This design was run with a modified .lib file in place of the original IHP SG13G2 PDK's. Gate delays, capacitances and power were changed (see the excerpt below), so these are not the results of the original IHP SG13G2. The PDK's .lef, .gds and wire RC files are unchanged.

`src/rtl/hazard_forward_ctrl_pkg.sv`:
```
// Shared types and helpers for the hazard/forwarding controller: scoreboard
// entry layout, forwarding select encoding and counter saturation test.
package hazard_forward_ctrl_pkg;

    localparam int REG_AW_MAX = 16;
    localparam int CNT_W_MAX  = 32;
    localparam int FWD_RF     = 0;

    typedef struct packed {
        logic                  valid;
        logic [REG_AW_MAX-1:0] dest;
        logic                  wb_en;
        logic                  mem_r_en;
    } sb_entry_t;

    // True when the low 'width' bits of cnt are all ones, i.e. the counter is saturated.
    function automatic logic cnt_at_max(input logic [CNT_W_MAX-1:0] cnt, input int width);
        logic all_ones;
        all_ones = 1'b1;
        for (int i = 0; i < CNT_W_MAX; i++) begin
            if ((i < width) && !cnt[i]) begin
                all_ones = 1'b0;
            end else begin
                all_ones = all_ones;
            end
        end
        return all_ones;
    endfunction

endpackage

```
`src/rtl/hazard_forward_ctrl_match.sv`:
```
// Priority match of one ID source against the in-flight scoreboard entries;
// yields a stall request and the forwarding select for that source.
module hazard_match
    import hazard_forward_ctrl_pkg::*;
#(
    parameter int REG_AW         = 4,
    parameter int STAGES         = 3,
    parameter bit FWD_EN         = 1'b1,
    parameter int LOAD_FWD_STAGE = 1,
    parameter int SEL_W          = $clog2(STAGES + 1)
) (
    input  logic                     src_use_i,
    input  logic [REG_AW-1:0]        src_i,
    input  sb_entry_t [STAGES-1:0]   ents_i,
    output logic                     stall_o,
    output logic [SEL_W-1:0]         sel_o
);

    // Walk from oldest to youngest so the lowest matching index has the last word.
    always_comb begin
        stall_o = 1'b0;
        sel_o   = SEL_W'(FWD_RF);
        for (int i = STAGES - 1; i >= 0; i--) begin
            if (src_use_i && ents_i[i].valid && ents_i[i].wb_en &&
                (ents_i[i].dest == REG_AW_MAX'(src_i))) begin
                if (FWD_EN) begin
                    if (ents_i[i].mem_r_en && (i < LOAD_FWD_STAGE)) begin
                        stall_o = 1'b1;
                        sel_o   = SEL_W'(FWD_RF);
                    end else begin
                        stall_o = 1'b0;
                        sel_o   = SEL_W'(i + 1);
                    end
                end else begin
                    // The WB entry writes through the register file, so it never stalls.
                    stall_o = stall_o | (i <= STAGES - 2);
                end
            end else begin
                stall_o = stall_o;
            end
        end
    end

endmodule

```
`src/rtl/hazard_forward_ctrl.sv`:
```
// Hazard, forwarding and stall controller: tracks in-flight destinations ahead
// of ID, decides the ID stall, forwarding selects, memory freeze and perf counters.
module hazard_forward_ctrl
    import hazard_forward_ctrl_pkg::*;
#(
    parameter int REG_AW         = 4,
    parameter int STAGES         = 3,
    parameter bit FWD_EN         = 1'b1,
    parameter int LOAD_FWD_STAGE = 1,
    parameter int CNT_W          = 16,
    parameter int SEL_W          = $clog2(STAGES + 1)
) (
    input  logic              clk,
    input  logic              rst,
    input  logic              id_valid,
    input  logic [REG_AW-1:0] id_src1,
    input  logic [REG_AW-1:0] id_src2,
    input  logic              id_use_src1,
    input  logic              id_two_src,
    input  logic [REG_AW-1:0] id_dest,
    input  logic              id_wb_en,
    input  logic              id_mem_r_en,
    input  logic              branch_taken,
    input  logic              mem_ready,
    input  logic              mem_busy_req,
    output logic              freeze_front,
    output logic              freeze_back,
    output logic              hazard,
    output logic [SEL_W-1:0]  fwd_sel1,
    output logic [SEL_W-1:0]  fwd_sel2,
    output logic [CNT_W-1:0]  stall_cnt,
    output logic [CNT_W-1:0]  flush_cnt
);

    sb_entry_t [STAGES-1:0] sb_q, sb_d;
    logic [CNT_W-1:0]       stall_q, stall_d, flush_q, flush_d;
    logic                   mem_stall_s, flush_s, hazard_s, stall1_s, stall2_s;
    logic [SEL_W-1:0]       sel1_s, sel2_s;

    hazard_match #(.REG_AW(REG_AW), .STAGES(STAGES), .FWD_EN(FWD_EN),
                   .LOAD_FWD_STAGE(LOAD_FWD_STAGE), .SEL_W(SEL_W)) u_match1 (
        .src_use_i(id_use_src1), .src_i(id_src1), .ents_i(sb_q),
        .stall_o(stall1_s), .sel_o(sel1_s)
    );

    hazard_match #(.REG_AW(REG_AW), .STAGES(STAGES), .FWD_EN(FWD_EN),
                   .LOAD_FWD_STAGE(LOAD_FWD_STAGE), .SEL_W(SEL_W)) u_match2 (
        .src_use_i(id_two_src), .src_i(id_src2), .ents_i(sb_q),
        .stall_o(stall2_s), .sel_o(sel2_s)
    );

    assign mem_stall_s = mem_busy_req & ~mem_ready;
    assign flush_s     = branch_taken & ~mem_stall_s;
    assign hazard_s    = (stall1_s | stall2_s) & id_valid & ~flush_s;

    // Outputs are forced low while reset is held, independent of the clock.
    assign hazard       = rst & hazard_s;
    assign freeze_front = rst & (hazard_s | mem_stall_s);
    assign freeze_back  = rst & mem_stall_s;
    assign fwd_sel1     = rst ? sel1_s : SEL_W'(FWD_RF);
    assign fwd_sel2     = rst ? sel2_s : SEL_W'(FWD_RF);
    assign stall_cnt    = stall_q;
    assign flush_cnt    = flush_q;

    // Scoreboard next state: hold on memory stall, else shift with bubble or ID fields.
    always_comb begin
        sb_d = sb_q;
        if (mem_stall_s) begin
            sb_d = sb_q;
        end else begin
            for (int i = 1; i < STAGES; i++) begin
                sb_d[i] = sb_q[i-1];
            end
            if (flush_s || hazard_s) begin
                sb_d[0] = '0;
            end else begin
                sb_d[0].valid    = id_valid;
                sb_d[0].dest     = REG_AW_MAX'(id_dest);
                sb_d[0].wb_en    = id_wb_en;
                sb_d[0].mem_r_en = id_mem_r_en;
            end
        end
    end

    // Saturating performance counters.
    always_comb begin
        stall_d = stall_q;
        flush_d = flush_q;
        if ((hazard_s || mem_stall_s) && !cnt_at_max(CNT_W_MAX'(stall_q), CNT_W)) begin
            stall_d = stall_q + CNT_W'(1);
        end else begin
            stall_d = stall_q;
        end
        if (flush_s && !cnt_at_max(CNT_W_MAX'(flush_q), CNT_W)) begin
            flush_d = flush_q + CNT_W'(1);
        end else begin
            flush_d = flush_q;
        end
    end

    // State registers.
    always_ff @(posedge clk or negedge rst) begin
        if (!rst) begin
            sb_q    <= '0;
            stall_q <= '0;
            flush_q <= '0;
        end else begin
            sb_q    <= sb_d;
            stall_q <= stall_d;
            flush_q <= flush_d;
        end
    end

endmodule
```
`config.mk`:
```
export PLATFORM = ihp-sg13g2
export DESIGN_NAME = hazard_forward_ctrl
export DESIGN_NICKNAME = d
export VERILOG_FILES = /design/src/rtl/hazard_forward_ctrl_pkg.sv /design/src/rtl/hazard_forward_ctrl_match.sv /design/src/rtl/hazard_forward_ctrl.sv
export SDC_FILE = /design/constraint.sdc
export NUM_CORES = 1
export LEC_CHECK = 0
export BUFFER_PORTS_ARGS = -buffer_cell sg13g2_buf_4
export CAP_MARGIN = 10
export CORE_ASPECT_RATIO = 0.6
export CORE_UTILIZATION = 51
export DETAILED_ROUTE_END_ITERATION = 7
export LIB_FILES = /design/modified/sg13g2_stdcell_typ_1p20V_25C.lib
export PLACE_DENSITY = 0.77
export SLEW_MARGIN = 15
export SYNTH_ARGS = -nofsm -noshare
export SYNTH_HDL_FRONTEND = slang
export SYNTH_SLANG_ARGS = --single-unit
```
`constraint.sdc`:
```
create_clock -name clk -period 2.18 [get_ports clk]
set_input_delay 0.436 -clock clk [delete_from_list [all_inputs] [get_ports clk]]
set_output_delay 0.436 -clock clk [all_outputs]
set_load 0.01 [all_outputs]
```
`ihp-sg13g2_excerpts/config.mk`:
```
# Some lines of ihp-sg13g2/config.mk
# The design's config.mk overrides what is set with ?=.
export DONT_USE_CELLS += \
sg13g2_lgcp_1 \
sg13g2_sighold \
sg13g2_slgcp_1 \
sg13g2_dfrbp_2
export IO_PLACER_V ?= Metal2
export IO_PLACER_H ?= Metal3
export CORE_MARGIN ?= 17.5
export PLACE_DENSITY ?= 0.65
export MIN_ROUTING_LAYER    ?= Metal2
export MAX_ROUTING_LAYER    ?= Metal5
```
`ihp-sg13g2_excerpts/tech.lef`:
```
# Some lines of ihp-sg13g2/lef/sg13g2_tech.lef
LAYER Metal2
  TYPE ROUTING ;
  DIRECTION VERTICAL ;
  PITCH 0.48 ;
  WIDTH 0.20 ;
END Metal2
LAYER Metal3
  TYPE ROUTING ;
  DIRECTION HORIZONTAL ;
  PITCH 0.42 ;
  WIDTH 0.20 ;
END Metal3
LAYER Metal4
  TYPE ROUTING ;
  DIRECTION VERTICAL ;
  PITCH 0.48 ;
  WIDTH 0.20 ;
END Metal4
LAYER Metal5
  TYPE ROUTING ;
  DIRECTION HORIZONTAL ;
  PITCH 0.42 ;
  WIDTH 0.20 ;
END Metal5
# Some lines of ihp-sg13g2/lef/sg13g2_stdcell.lef
SITE CoreSite
  CLASS CORE ;
  SIZE 0.48 BY 3.78 ;
END CoreSite
```
`ihp-sg13g2_excerpts/setRC.tcl`:
```
# Some lines of ihp-sg13g2/setRC.tcl
# Resistance in kohm and capacitance in pF, per um of wire. Final timing uses extracted values instead.
set_layer_rc -layer Metal2 -resistance 2.53519E-03 -capacitance 1.69121E-04
set_layer_rc -layer Metal3 -resistance 1.54329E-03 -capacitance 1.82832E-04
set_layer_rc -layer Metal4 -resistance 6.31424E-04 -capacitance 1.66454E-04
set_layer_rc -layer Metal5 -resistance 6.84051E-04 -capacitance 8.57431E-05
set_wire_rc -signal -resistance 2.07259E-03 -capacitance 1.73072E-04
set_wire_rc -clock -resistance 2.48603E-03 -capacitance 1.44812E-04
```
`ihp-sg13g2_excerpts/modified/cells.lib`:
```
/* modified .lib: these are not the original PDK's values */
/* Excerpt of the modified library that the flow read. Cells: for some kinds of gate, the type with
   the most total area after synthesis (run 1). It also covers part of the worst setup path after
   layout (run 1). Delay tables are given for some arcs of that path, cut to the rows and columns
   near its slews and loads. Of an arc's conditions, only those that set its delay on the path are
   kept. The other tables are samples, cut to their first index points. Other cells, attributes and
   tables are omitted. */
/* /design/modified/sg13g2_stdcell_typ_1p20V_25C.lib (modified) */
library (sg13g2_stdcell_typ_1p20V_25C) {
  delay_model : table_lookup;
  capacitive_load_unit (1,pf);
  leakage_power_unit : "1pW";
  time_unit : "1ns";
  voltage_unit : "1V";
  input_threshold_pct_fall : 50;
  input_threshold_pct_rise : 50;
  nom_voltage : 1.2;
  output_threshold_pct_fall : 50;
  output_threshold_pct_rise : 50;
  slew_lower_threshold_pct_fall : 20;
  slew_lower_threshold_pct_rise : 20;
  slew_upper_threshold_pct_fall : 80;
  slew_upper_threshold_pct_rise : 80;
  power_lut_template (POWER_7x7ds1) {
    variable_1 : input_transition_time;
    variable_2 : total_output_net_capacitance;
  }
  lu_table_template (TIMING_DELAY_7x7ds1) {
    variable_1 : input_net_transition;
    variable_2 : total_output_net_capacitance;
  }
  power_lut_template (passive_POWER_7x1ds1) {
    variable_1 : input_transition_time;
  }
  cell (sg13g2_a21oi_1) {
    area : 9.072;
    cell_leakage_power : 115.622;
    pin (Y) {
      direction : "output";
      function : "!((A1*A2)+B1)";
    }
    pin (A1) {
      direction : "input";
      capacitance : 0.00313448;
    }
    pin (A2) {
      direction : "input";
      capacitance : 0.00317147;
    }
    pin (B1) {
      direction : "input";
      capacitance : 0.00299342;
    }
  }
  cell (sg13g2_a22oi_1) {
    area : 10.8486;
    pin (Y) {
      direction : "output";
      function : "!((A1*A2)+(B1*B2))";
      timing () {
        related_pin : "A1";
        timing_sense : negative_unate;
        timing_type : combinational;
        when : "(A2 * B1)";
        cell_fall (TIMING_DELAY_7x7ds1) {
          index_1 ("0.0966, 0.174");
          index_2 ("0.001, 0.0234");
          values ( \
            "0.0547821, 0.13083", \
            "0.069456, 0.157766" \
          );
        }
      }
    }
    pin (A1) {
      direction : "input";
      capacitance : 0.00322775;
    }
    pin (A2) {
      direction : "input";
      capacitance : 0.00321952;
    }
    pin (B1) {
      direction : "input";
      capacitance : 0.00315938;
    }
    pin (B2) {
      direction : "input";
      capacitance : 0.00313601;
    }
  }
  cell (sg13g2_and2_1) {
    area : 9.072;
    cell_leakage_power : 103.208;
    pin (X) {
      direction : "output";
      function : "(A*B)";
      timing () {
        related_pin : "B";
        timing_sense : positive_unate;
        timing_type : combinational;
        cell_rise (TIMING_DELAY_7x7ds1) {
          index_1 ("0.174, 0.3294");
          index_2 ("0.001, 0.0234, 0.039");
          values ( \
            "0.073716, 0.116214, 0.142436", \
            "0.0919584, 0.135971, 0.162146" \
          );
        }
      }
    }
    pin (A) {
      direction : "input";
      capacitance : 0.00195777;
    }
    pin (B) {
      direction : "input";
      capacitance : 0.00195281;
    }
  }
  cell (sg13g2_buf_1) {
    area : 7.2576;
    cell_leakage_power : 180.92;
    pin (X) {
      direction : "output";
      function : "A";
    }
    pin (A) {
      direction : "input";
      capacitance : 0.00169754;
    }
  }
  cell (sg13g2_buf_4) {
    area : 14.5152;
    pin (X) {
      direction : "output";
      function : "A";
      timing () {
        related_pin : "A";
        timing_sense : positive_unate;
        timing_type : combinational;
        cell_rise (TIMING_DELAY_7x7ds1) {
          index_1 ("0.0186, 0.0966, 0.174");
          index_2 ("0.001, 0.0936");
          values ( \
            "0.0609419, 0.125966", \
            "0.0968033, 0.162844", \
            "0.122179, 0.190347" \
          );
        }
      }
    }
    pin (A) {
      direction : "input";
      capacitance : 0.00277661;
    }
  }
  cell (sg13g2_dfrbpq_1) {
    area : 48.9888;
    cell_leakage_power : 576.883;
    pin (Q) {
      direction : "output";
      function : "IQ";
      timing () {
        related_pin : "CLK";
        timing_sense : non_unate;
        timing_type : rising_edge;
        cell_rise (TIMING_DELAY_7x7ds1) {
          index_1 ("0.0186, 0.0966");
          index_2 ("0.001, 0.0234");
          values ( \
            "0.139118, 0.197185", \
            "0.172556, 0.231135" \
          );
        }
      }
    }
    pin (CLK) {
      direction : "input";
      capacitance : 0.00304665;
      internal_power () {
        rise_power (passive_POWER_7x1ds1) {
          index_1 ("0.0186, 0.0966");
          values ( \
            "0.0115991, 0.0111935" \
          );
        }
      }
    }
    pin (D) {
      direction : "input";
      capacitance : 0.00156158;
    }
    pin (RESET_B) {
      direction : "input";
      capacitance : 0.00559533;
    }
    ff (IQ,IQN) {
      clear : "RESET_B'";
      clocked_on : "CLK";
      next_state : "D";
    }
  }
  cell (sg13g2_inv_1) {
    area : 5.4432;
    cell_leakage_power : 69.3035;
    pin (Y) {
      direction : "output";
      function : "!(A)";
      timing () {
        related_pin : "A";
        timing_sense : negative_unate;
        timing_type : combinational;
        cell_rise (TIMING_DELAY_7x7ds1) {
          index_1 ("0.0186, 0.0966");
          index_2 ("0.001, 0.0234, 0.039");
          values ( \
            "0.0129558, 0.053485, 0.0807263", \
            "0.025095, 0.0802488, 0.108575" \
          );
        }
      }
    }
    pin (A) {
      direction : "input";
      capacitance : 0.00235131;
    }
  }
  cell (sg13g2_mux2_1) {
    area : 18.144;
    cell_leakage_power : 226.632;
    pin (X) {
      direction : "output";
      function : "(!S*A0)+(S*A1)";
      timing () {
        related_pin : "A0";
        timing_sense : positive_unate;
        timing_type : combinational;
        cell_rise (TIMING_DELAY_7x7ds1) {
          index_1 ("0.0186, 0.0966, 0.174");
          index_2 ("0.001, 0.0234, 0.039");
          values ( \
            "0.0536561, 0.101618, 0.131766", \
            "0.0777754, 0.125964, 0.156177", \
            "0.0941884, 0.142983, 0.173293" \
          );
        }
      }
      internal_power () {
        related_pin : "S";
        rise_power (POWER_7x7ds1) {
          index_1 ("0.0186, 0.0966, 0.174");
          index_2 ("0.001, 0.0234");
          values ( \
            "0.00689835, 0.0071876", \
            "0.00682893, 0.00710351", \
            "0.00680521, 0.00702599" \
          );
        }
      }
    }
    pin (A0) {
      direction : "input";
      capacitance : 0.00208541;
    }
    pin (A1) {
      direction : "input";
      capacitance : 0.00216346;
    }
    pin (S) {
      direction : "input";
      capacitance : 0.00378773;
    }
  }
  cell (sg13g2_nand2_1) {
    area : 7.2576;
    cell_leakage_power : 77.9958;
    pin (Y) {
      direction : "output";
      function : "!(A*B)";
      timing () {
        related_pin : "A";
        timing_sense : negative_unate;
        timing_type : combinational;
        cell_rise (TIMING_DELAY_7x7ds1) {
          index_1 ("0.0186, 0.0966, 0.174");
          index_2 ("0.001, 0.0234");
          values ( \
            "0.0131764, 0.050379", \
            "0.0253492, 0.0751175", \
            "0.031424, 0.0947186" \
          );
        }
      }
    }
    pin (A) {
      direction : "input";
      capacitance : 0.0024819;
    }
    pin (B) {
      direction : "input";
      capacitance : 0.00256118;
    }
  }
  cell (sg13g2_nor2_1) {
    area : 7.2576;
    pin (Y) {
      direction : "output";
      function : "!(A+B)";
      timing () {
        related_pin : "A";
        timing_sense : negative_unate;
        timing_type : combinational;
        cell_rise (TIMING_DELAY_7x7ds1) {
          index_1 ("0.0186, 0.0966");
          index_2 ("0.0234, 0.039");
          values ( \
            "0.172917, 0.262696", \
            "0.20404, 0.294121" \
          );
        }
      }
    }
    pin (A) {
      direction : "input";
      capacitance : 0.00325353;
    }
    pin (B) {
      direction : "input";
      capacitance : 0.00312339;
    }
  }
  cell (sg13g2_nor3_2) {
    area : 16.3296;
    cell_leakage_power : 154.139;
    pin (Y) {
      direction : "output";
      function : "!(A+B+C)";
    }
    pin (A) {
      direction : "input";
      capacitance : 0.00616287;
    }
    pin (B) {
      direction : "input";
      capacitance : 0.00615443;
    }
    pin (C) {
      direction : "input";
      capacitance : 0.00596188;
    }
  }
  cell (sg13g2_o21ai_1) {
    area : 9.072;
    cell_leakage_power : 193.759;
    pin (Y) {
      direction : "output";
      function : "!((A1+A2)*B1)";
      timing () {
        related_pin : "A1";
        timing_sense : negative_unate;
        timing_type : combinational;
        cell_rise (TIMING_DELAY_7x7ds1) {
          index_1 ("0.0186, 0.0966, 0.174");
          index_2 ("0.001, 0.0234, 0.039");
          values ( \
            "0.0481259, 0.161011, 0.238308", \
            "0.0686508, 0.184343, 0.261844", \
            "0.0819965, 0.204311, 0.282095" \
          );
        }
      }
    }
    pin (A1) {
      direction : "input";
      capacitance : 0.00273096;
    }
    pin (A2) {
      direction : "input";
      capacitance : 0.00270589;
    }
    pin (B1) {
      direction : "input";
      capacitance : 0.0025998;
    }
  }
  cell (sg13g2_or2_1) {
    area : 9.072;
    cell_leakage_power : 153.959;
    pin (X) {
      direction : "output";
      function : "(A+B)";
      timing () {
        related_pin : "A";
        timing_sense : positive_unate;
        timing_type : combinational;
        cell_rise (TIMING_DELAY_7x7ds1) {
          index_1 ("0.0186, 0.0966, 0.174");
          index_2 ("0.001, 0.0234, 0.039");
          values ( \
            "0.0434024, 0.0942026, 0.127646", \
            "0.0720184, 0.123222, 0.156706", \
            "0.0904727, 0.142345, 0.175798" \
          );
        }
      }
    }
    pin (A) {
      direction : "input";
      capacitance : 0.00214781;
    }
    pin (B) {
      direction : "input";
      capacitance : 0.00199849;
    }
  }
  cell (sg13g2_xnor2_1) {
    area : 14.5152;
    cell_leakage_power : 282.412;
    pin (Y) {
      direction : "output";
      function : "!(A^B)";
      internal_power () {
        related_pin : "B";
        rise_power (POWER_7x7ds1) {
          index_1 ("0.0186, 0.0966, 0.174");
          index_2 ("0.001, 0.0234");
          values ( \
            "0.00660237, 0.00657493", \
            "0.0063225, 0.00645335", \
            "0.00632713, 0.00646492" \
          );
        }
      }
    }
    pin (A) {
      direction : "input";
      capacitance : 0.0047223;
    }
    pin (B) {
      direction : "input";
      capacitance : 0.00427418;
    }
  }
  cell (sg13g2_xor2_1) {
    area : 14.5152;
    pin (X) {
      direction : "output";
      function : "(A^B)";
      timing () {
        related_pin : "A";
        timing_sense : positive_unate;
        timing_type : combinational;
        when : "!B";
        cell_fall (TIMING_DELAY_7x7ds1) {
          index_1 ("0.0186, 0.0966");
          index_2 ("0.001, 0.0234");
          values ( \
            "0.0797678, 0.135763", \
            "0.10609, 0.163007" \
          );
        }
      }
    }
    pin (A) {
      direction : "input";
      capacitance : 0.00482603;
    }
    pin (B) {
      direction : "input";
      capacitance : 0.00431391;
    }
  }
}
```
(results with the modified .lib)
### Use of the excerpt's cells after synthesis (run 1)

Instances and area
* dfrbpq_1: number 51, total area 2498.4 µm²
* mux2_1: number 20, total area 362.9 µm²
* xnor2_1: number 24, total area 348.4 µm²
* xor2_1: number 22, total area 319.3 µm²
* nand2_1: number 23, total area 166.9 µm²
* o21ai_1: number 11, total area 99.8 µm²
* and2_1: number 10, total area 90.7 µm²
* nor3_2: number 3, total area 49.0 µm²
* a21oi_1: number 5, total area 45.4 µm²
* nor2_1: number 6, total area 43.5 µm²
* buf_1: number 4, total area 29.0 µm²
* inv_1: number 4, total area 21.8 µm²
* or2_1: number 2, total area 18.1 µm²
* a22oi_1: number 1, total area 10.8 µm²
* types not in the excerpt (12): number 63, total area 689.5 µm²
* total: number 249, total area 4793.6 µm²

### Slew, load and delay along the final worst setup path (run 1)

Extracted parasitics: loads include the wires, and delays are computed at the effective capacitance, not at the whole load.

* path kind: input port to output port
* input arrival: 0.4360 ns

Arc by arc
* buf_4: pins A -> X, edge in and out fall -> fall, wire delay to the input 0.0001 ns, slew at the input 0.0001 ns, output load 0.0196 pF, arc delay 0.0571 ns, arrival at the output 0.4931 ns
* xor2_1: pins A -> X, edge in and out fall -> fall, wire delay to the input 0.0002 ns, slew at the input 0.0244 ns, output load 0.0082 pF, arc delay 0.0998 ns, arrival at the output 0.5931 ns
* nor3_2: pins A -> Y, edge in and out fall -> rise, wire delay to the input 0.0001 ns, slew at the input 0.0675 ns, output load 0.0130 pF, arc delay 0.1392 ns, arrival at the output 0.7324 ns
* a22oi_1: pins A1 -> Y, edge in and out rise -> fall, wire delay to the input 0.0002 ns, slew at the input 0.1173 ns, output load 0.0173 pF, arc delay 0.1162 ns, arrival at the output 0.8488 ns
* nor2_1: pins A -> Y, edge in and out fall -> rise, wire delay to the input 0.0004 ns, slew at the input 0.0946 ns, output load 0.0299 pF, arc delay 0.2404 ns, arrival at the output 1.0897 ns
* and2_1: pins B -> X, edge in and out rise -> rise, wire delay to the input 0.0004 ns, slew at the input 0.2566 ns, output load 0.0043 pF, arc delay 0.0898 ns, arrival at the output 1.1798 ns
* buf_4: pins A -> X, edge in and out rise -> rise, wire delay to the input 0.0000 ns, slew at the input 0.0220 ns, output load 0.0128 pF, arc delay 0.0707 ns, arrival at the output 1.2506 ns

* arrival: 1.2507 ns
* required time: 1.7440 ns
* slack: 0.4933 ns

(results with the modified .lib)
==> results_dict.tcl, run 1 <==
set metrics [dict create \
    cp-start-kind "input port" \
    fin_cells 334 \
    relSlewSlack_pct 89.8 \
    pin_count 61 \
    grt_pass1_wl_um 13800 \
    worst_pin_slew_ps 257 \
    fp-row-count 19 \
    setup_tns_ps 0 \
    placed_cells 320 \
    dpl.hpwl_um 7030 \
    wl_metal2_um 4340 \
    drtIter0Drc 89 \
    rsz0062_at_grt "no" \
    period_minus_slack_ps 1690 \
    synth_top_cell_area_share_pct 52.1 \
    core_um2 8960 \
    route.metal4.wl_um 72 \
    drv_cap 0 \
    fmax_mhz 593 \
    grt_max_degree 9 \
    ir_drop_mv 6.92 \
    synth.avg_cell_area_um2 19.3 \
    num_vias 1993 \
    clk_pin_slew_ps 40 \
    insertedDiodeCount 0 \
    reg2reg_setup_slack_ps 890 \
    firstDrtPassIters 4 \
    synth_commonest_cells "51 x dfrbpq_1, 24 x xnor2_1, 23 x nand2_1" \
    tapCellCount 0 \
    grtUsagemetal2_pct 15.9 \
    syn-cell-area_um2 4790 \
    numCtsBuffers 9 \
    synth_fp_nets 271 \
    die_h_um 110 \
    metal3_length_um 4230 \
    syn_inst 249 \
    synth_top_cell_by_area "dfrbpq_1" \
    drcViolationCount 0 \
    min_path_type "reg2reg" \
    ys.warnings.count 1 \
    finalWorstSetupSlack_ps 493 \
    drv_fanout 0 \
    metal3_usage_pct 12.0 \
    holdBufCountCts 0 \
    gp_congestion 0.504 \
    crit_type "in2out" \
    busiest_layer "Metal2" \
    final_antenna_net_count 0 \
    vias_per_cell 5.97 \
    antenna_found_initial 0 \
    powerDensity_nw_per_um2 411 \
    die-area_um2 17600 \
    cts-resized-gates 0 \
    tritoncts "done" \
    synth_top_flop_cell "dfrbpq_1" \
    cts-root-buf "buf_4" \
    power.leakage_uw 0.244 \
    clk_path_buf_depth 2 \
    cts_num_sinks 51 \
    worstSkewPairLatency_ps 190 \
    slew_violations 0 \
    status "completed" \
    netlist_top_cells_area "dfrbpq_1 52%, mux2_1 7.6%, xnor2_1 7.3%" \
    fp.dieW_um 160 \
    place_ws_ps 532 \
    drive_gt1_share_pct 24.3 \
    cp_max_fo 7 \
    fin_nets 353 \
    syn2layout_area_growth_pct 23.7 \
    wire_per_inst_um 25.9 \
    arrival_ps 1250 \
    start_util_pct 53.5 \
    final_util_pct 66.2 \
    grt_usage_pct 6.89 \
    ys_ff_latch 51 \
    finClkSkew_ps 4.41 \
    overflow 0 \
    critPathRequiredTime_ps 1740 \
    grt_pass1_vias 2130 \
    endpoint_kind "output port" \
    hold_viol 0 \
    ys_types 26 \
    cts-htree-levels 3 \
    setup_violations 0 \
    io_buffers 60 \
    yosysMostFrequentCell "dfrbpq_1" \
    routed_wl_um 8650 \
    period_share_pct 77.4 \
    ys_seq_area_share_pct 52.1 \
    postCtsSetupBuffers 0 \
    grt_use_metal4_pct 0.0782 \
]
-- through the flow --
stage	area (um^2)	hold slack [ps]	power, uW
floorplan	4790	214	1750
global placement	5730	228	1970
detailed placement	5730	230	1980
CTS	5930	247	2460
global route	5930	259	2520
finish	5930	246	2440
-- cells in the final DEF (no fill, tap or decap), types with 11 or more instances in the layout --
cell      Yosys  routed
buf_1         4      17
buf_4         0      74
mux2_1       20      20
nand2_1      23      23
nand3_1      14      14
nand4_1      11      11
o21ai_1      11      11
xnor2_1      24      24
dfrbpq_1     51      51
xor2_1       22      22
-- per-layer routing --
metal   up-vias  part of all wire (%)
Metal2      913                    50
Metal4        0                  0.83
Metal1     1064                     -
Metal5        -                     0
Metal3       16                    49
-- worst max-delay path, cell delays in order --
cell     delay, ps
buf_4           60
xor2_1         100
nor3_2         140
a22oi_1        120
nor2_1         240
and2_1          90
buf_4           70
-- registers in the layout, summed over array words and instances (netlist names) --
register	count
sb_q	19
flush_cnt	16
stall_cnt	16
-- kinds of logic (layout without fill, tap and decap cells) --
group	Yosys count	count (layout)	synth area share (%)
AOI/OAI and AO/OA	18	18	3.52
xor gates and xnor gates	46	46	13.9
buffers and inverters	10	95	1.74
DFF	51	51	52.1
muxes	20	20	7.57
and+or+nand+nor	104	104	21.1
-- power breakdown --
group | internal, uW | switching [uW]
registers | 1520 | 83.8
clock network | 275 | 202
logic | 227 | 131
-- cell type report --
cell class	count	area (um^2)
clock buffer	14	203
sequential	51	2500
multi-input combinational	188	2210
timing repair buffer	77	994
inverter	4	21.8
fill	434	3030
-- path summary, 6_finish.rpt --
| path | endpoint | cells past startpoint | start |
|---|---|---|---|
| setup / recovery | hazard | 7 | id_src2[3] |
| hold / removal | sb_q[18] | 2 | sb_q[18] |
| setup reg to reg | stall_cnt[3] | 8 | sb_q[5] |
| hold reg to reg | sb_q[18] | 2 | sb_q[18] |
| max in group asynchronous | flush_cnt[1] | 4 | rst |
| min in group asynchronous | sb_q[21] | 1 | rst |
No activity file was read; power rests on OpenSTA's default activity.
==> inputs of run 2 (changes only) <==
--- a/config.mk
+++ b/config.mk
@@ -8,10 +8,10 @@
 export BUFFER_PORTS_ARGS = -buffer_cell sg13g2_buf_4
 export CAP_MARGIN = 10
 export CORE_ASPECT_RATIO = 0.6
-export CORE_UTILIZATION = 51
+export CORE_UTILIZATION = 50
 export DETAILED_ROUTE_END_ITERATION = 7
 export LIB_FILES = /design/modified/sg13g2_stdcell_typ_1p20V_25C.lib
-export PLACE_DENSITY = 0.77
+export PLACE_DENSITY = 0.79
 export SLEW_MARGIN = 15
 export SYNTH_ARGS = -nofsm -noshare
 export SYNTH_HDL_FRONTEND = slang
==> constraint.sdc (replaced) <==
create_clock -name clk -period 1.4 [get_ports clk]
set_input_delay 0.28 -clock clk [delete_from_list [all_inputs] [get_ports clk]]
set_output_delay 0.28 -clock clk [all_outputs]
set_load 0.01 [all_outputs]
(results with the modified .lib)
==> run 2 against run 1 <==
  * Total power up 56%
  * Sequential cell count stayed put
  * Wire length shrank 0.53%
  * Register-to-register slack got worse by 560 ps
  * Final cell count grew 0.60%
  * Largest cell class unchanged
  * Worst setup slack worse by 370 ps
==> results_dict.tcl, run 2 (synthesized netlist as in run 1, its figures left out) <==
set metrics [dict create \
    hold_path_end "sb_q[4]" \
    min_path_type "in2reg" \
    insertedDiodeCount 0 \
    worst_pin_slew_ps 244 \
    grt_pass1_vias 2242 \
    overflow 0 \
    setup_tns_ps 0 \
    start_util_pct 53.1 \
    dpl-instance-area_um2 5740 \
    reg2reg_depth 7 \
    cts-root-buf "buf_4" \
    cp-start-kind "flip-flop" \
    wire_per_inst_um 25.6 \
    syn2layout_area_growth_pct 24.0 \
    endpoint_kind "output port" \
    period_minus_slack_ps 1280 \
    placed_cells 322 \
    r2r_start "sb_q[5]" \
    critPathRequiredTime_ps 1120 \
    cts-htree-levels 3 \
    holdPathStages 3 \
    cts-resized-gates 0 \
    fin_cells 336 \
    slew_violations 0 \
    num_vias 2009 \
    powerDensity_nw_per_um2 639 \
    status "completed" \
    fp.dieW_um 161 \
    ir_drop_mv 19.3 \
    final_common_cell "buf_4" \
    reg2reg_setup_slack_ps 330 \
    crit_type "reg2out" \
    numCtsBuffers 9 \
    hold_viol 0 \
    r2r_end "stall_cnt[9]" \
    holdBufCountCts 0 \
    tapCellCount 0 \
    rsz0062_at_grt "no" \
    setup_violations 0 \
    finClkSkew_ps 5.59 \
    grt_usage_pct 6.76 \
    die_h_um 111 \
    dpl.hpwl_um 6980 \
    antenna_found_initial 0 \
    regMostFlops "sb_q" \
    drtIter0Drc 122 \
    drive_gt1_share_pct 24.4 \
    hp-start "id_dest[2]" \
    grt_pass1_wl_um 13800 \
    vias_per_cell 5.98 \
    drv_fanout 0 \
    fp-row-count 19 \
    drcViolationCount 0 \
    pin_count 61 \
    whs_ps 216 \
    cp_max_fo 4 \
    tritoncts "done" \
    die-area_um2 17900 \
    firstDrtPassIters 4 \
    core_um2 9030 \
    worstSkewPairLatency_ps 190 \
    final_cell_mix "74 x buf_4, 51 x dfrbpq_1, 24 x xnor2_1, 23 x nand2_1, 22 x xor2_1" \
    drv_cap 0 \
    stdcell_area_um2 5950 \
    final_antenna_net_count 0 \
    fmax_mhz 783 \
    clk_path_buf_depth 2 \
    period_share_pct 91.3 \
    io_buffers 60 \
    power.leakage_uw 0.249 \
    relSlewSlack_pct 90.3 \
    fin_nets 355 \
    largest_reg_flops 19 \
    gp_congestion 0.494 \
    cts_num_sinks 51 \
    clk_pin_slew_ps 50 \
    postCtsSetupBuffers 0 \
    routed_wl_um 8600 \
    grt_max_degree 9 \
    finalPower_uw 3800 \
    arrival_ps 1000 \
]
-- run 2: cell types whose count changed in the layout (fill, tap and decap cells not counted) --
cell | before | now
buf_1 | 17 | 18
buf_2 | 0 | 1
-- run 2: worst max-delay path by stage --
stage	startpoint	end	slack, ps	cells past startpoint
global route	sb_q[5]	freeze_front	10	6
CTS	sb_q[5]	freeze_front	100	6
detailed placement	id_src2[3]	freeze_front	180	7
finish	sb_q[5]	freeze_front	120	6
global placement	id_src2[3]	freeze_front	210	7
floorplan	id_src2[3]	freeze_front	290	7
-- run 2: area by class of cell --
type | count | area, um^2
Sequential cell | 51 | 2500
Timing Repair Buffer | 79 | 1010
Multi-Input combinational cell | 188 | 2210
Fill cell | 433 | 3090
Inverter | 4 | 21.8
Clock buffer | 14 | 203
-- run 2: through the flow --
step / setup slack (ps) / util, %
global route: 11.3 / 65.8
CTS: 103 / 65.8
global placement: 211 / 63.6
detailed placement: 180 / 63.6
finish: 122 / 65.8
floorplan: 294 / -
-- run 2: power breakdown --
group / internal, uW / switching [uW]
logic: 355 / 201
registers: 2360 / 131
clock network: 428 / 326
-- run 2: critical path, stage by stage, from the launching register on --
cell and delay (ps):
dfrbpq_1 190, xor2_1 120, nor3_2 130, a22oi_1 90
o21ai_1 140, and2_1 70, buf_4 70
-- run 2: routing by layer --
layer	track usage [%]	part of all wire [%]	wire, um
Metal5	0	0	0
Metal4	0.385	1.8	152
Metal3	12.1	49	4240
Metal2	14.9	49	4210
==> inputs of run 3 (changes only) <==
--- a/config.mk
+++ b/config.mk
@@ -12,6 +12,7 @@
 export DETAILED_ROUTE_END_ITERATION = 7
 export LIB_FILES = /design/modified/sg13g2_stdcell_typ_1p20V_25C.lib
 export PLACE_DENSITY = 0.79
+export SETUP_SLACK_MARGIN = 0.4
 export SLEW_MARGIN = 15
 export SYNTH_ARGS = -nofsm -noshare
 export SYNTH_HDL_FRONTEND = slang
(results with the modified .lib)
==> run 3 against run 2 <==
  * Register-to-register slack worse by 110 ps
  * Via count is 2.6% higher
  * Core utilization rose by 3.6 points
  * Non-clock buffer count is 13 higher
  * Critical path depth rose by 1
  * Combinational power grew 8.1%
  * Largest cell class unchanged
  * Highest routed layer unchanged
==> results_dict.tcl, run 3 (synthesized netlist as in run 1, its figures left out) <==
set metrics [dict create \
    status "completed" \
    fin_nets 368 \
    drv_fanout 0 \
    multiInputGateArea_um2 2270 \
    gp_congestion 0.493 \
    critical_path.startpoint "sb_q[2]" \
    setup_tns_ps 0 \
    reg2reg_depth 11 \
    pin_count 61 \
    vias_per_cell 5.91 \
    fmax_mhz 800 \
    worstSkewPairLatency_ps 200 \
    fp.dieW_um 161 \
    num_vias 2062 \
    dpl-instance-area_um2 5760 \
    die-area_um2 17900 \
    powerDensity_nw_per_um2 617 \
    cts-root-buf "buf_4" \
    largest_reg_flops 19 \
    dpl.hpwl_um 7510 \
    tapCellCount 0 \
    syn2layout_area_growth_pct 30.8 \
    slew_violations 0 \
    hp-start "id_dest[0]" \
    regArea_um2 2520 \
    routed_wl_um 9750 \
    tritoncts "done" \
    critPathRequiredTime_ps 1120 \
    arrival_ps 970 \
    route.metal4.wl_um 112 \
    insertedDiodeCount 0 \
    hold_viol 0 \
    final_util_pct 69.4 \
    period_minus_slack_ps 1250 \
    cts_num_sinks 51 \
    drive_gt1_share_pct 32.1 \
    final_antenna_net_count 0 \
    final_cell_mix "69 x buf_4, 40 x dfrbpq_1, 24 x xnor2_1, 24 x buf_1, 22 x xor2_1" \
    drv_cap 0 \
    cts-htree-levels 3 \
    r2r_start "sb_q[2]" \
    holdPathStages 3 \
    metal3_length_um 4380 \
    grt_usage_pct 7.78 \
    cp_max_fo 4 \
    relSlewSlack_pct 92.1 \
    worst_pin_slew_ps 197 \
    grt_max_degree 9 \
    wl_metal2_um 5260 \
    stdcell_area_um2 6270 \
    io_buffers 60 \
    die_h_um 111 \
    setup_violations 0 \
    min_path_type "in2reg" \
    rsz0062_at_grt "yes" \
    whs_ps 209 \
    drtIter0Drc 112 \
    grt_pass1_vias 2331 \
    crit_type "reg2out" \
    core_um2 9030 \
    overflow 0 \
    final_common_cell "buf_4" \
    drcViolationCount 0 \
    endpoint_kind "output port" \
    dr.max_layer_used "Metal4" \
    fp-row-count 19 \
    clk_path_buf_depth 2 \
    grt_pass1_wl_um 15400 \
    start_util_pct 53.1 \
    placed_cells 323 \
    firstDrtPassIters 4 \
    cp-start-kind "flip-flop" \
    finClkSkew_ps 9.72 \
    fillers 419 \
    reg2reg_setup_slack_ps 220 \
    period_share_pct 89.2 \
    numCtsBuffers 9 \
    clk_pin_slew_ps 40 \
    power.leakage_uw 0.242 \
    fin_cells 349 \
    antenna_found_initial 0 \
    regMostFlops "sb_q" \
    wire_per_inst_um 27.9 \
    ir_drop_mv 6.23 \
]
==> run 3: changes by cell type in the layout (fill, tap and decap cells not counted), moves of 3 or more <==
cell,previous run,this run
dfrbpq_2,0,11
buf_4,74,69
nor3_2,3,6
nor3_1,4,1
nand2_1,23,20
dfrbpq_1,51,40
buf_8,0,9
nand2_2,0,3
buf_1,18,24
==> run 3: final cells by class <==
| cell class | instances | area share (%) |
|---|---|---|
| inverter | 4 | 0.347 |
| sequential | 51 | 40.2 |
| clock buffer | 14 | 3.24 |
| multi-input combinational | 188 | 36.2 |
| timing repair buffer | 92 | 20.1 |
==> run 3: critical path, cell delays in order, from the launching register on <==
cell	delay, ps
dfrbpq_2	200
buf_1	70
xnor2_1	90
and3_1	90
a22oi_1	60
o21ai_1	130
and2_1	80
buf_8	60
==> run 3: stage by stage <==
stage	setup WS [ps]	power [uW]
after detailed placement	105	3090
after global routing	66.5	4020
after global placement	172	3070
after floorplan	301	2720
after CTS	152	3870
final	151	3870
==> run 3: metal layers <==
metal	vias to the layer above	GRT usage, %
Metal5	-	0
Metal4	0	0
Metal3	25	12.8
Metal2	937	19.1
Metal1	1100	-
==> run 3: repair_timing <==
action                     in CTS  in global routing
resized for setup              27                 13
pin swaps                      15                  8
gates cloned                    0                  0
setup buffers                   8                  4
hold buffers                    0                  0
setup endpoints to repair      22                 37
==> run 3: power breakdown <==
group | internal, uW | switching, uW | total, uW
Combinational | 380 | 221 | 601
Sequential | 2370 | 135 | 2500
Clock | 428 | 334 | 762
==> run 3: final timing paths <==
check,end
setup / recovery,freeze_front
hold / removal,sb_q[2]
setup reg to reg,stall_cnt[3]
hold reg to reg,sb_q[18]
max in group asynchronous,sb_q[18]
min in group asynchronous,stall_cnt[0]
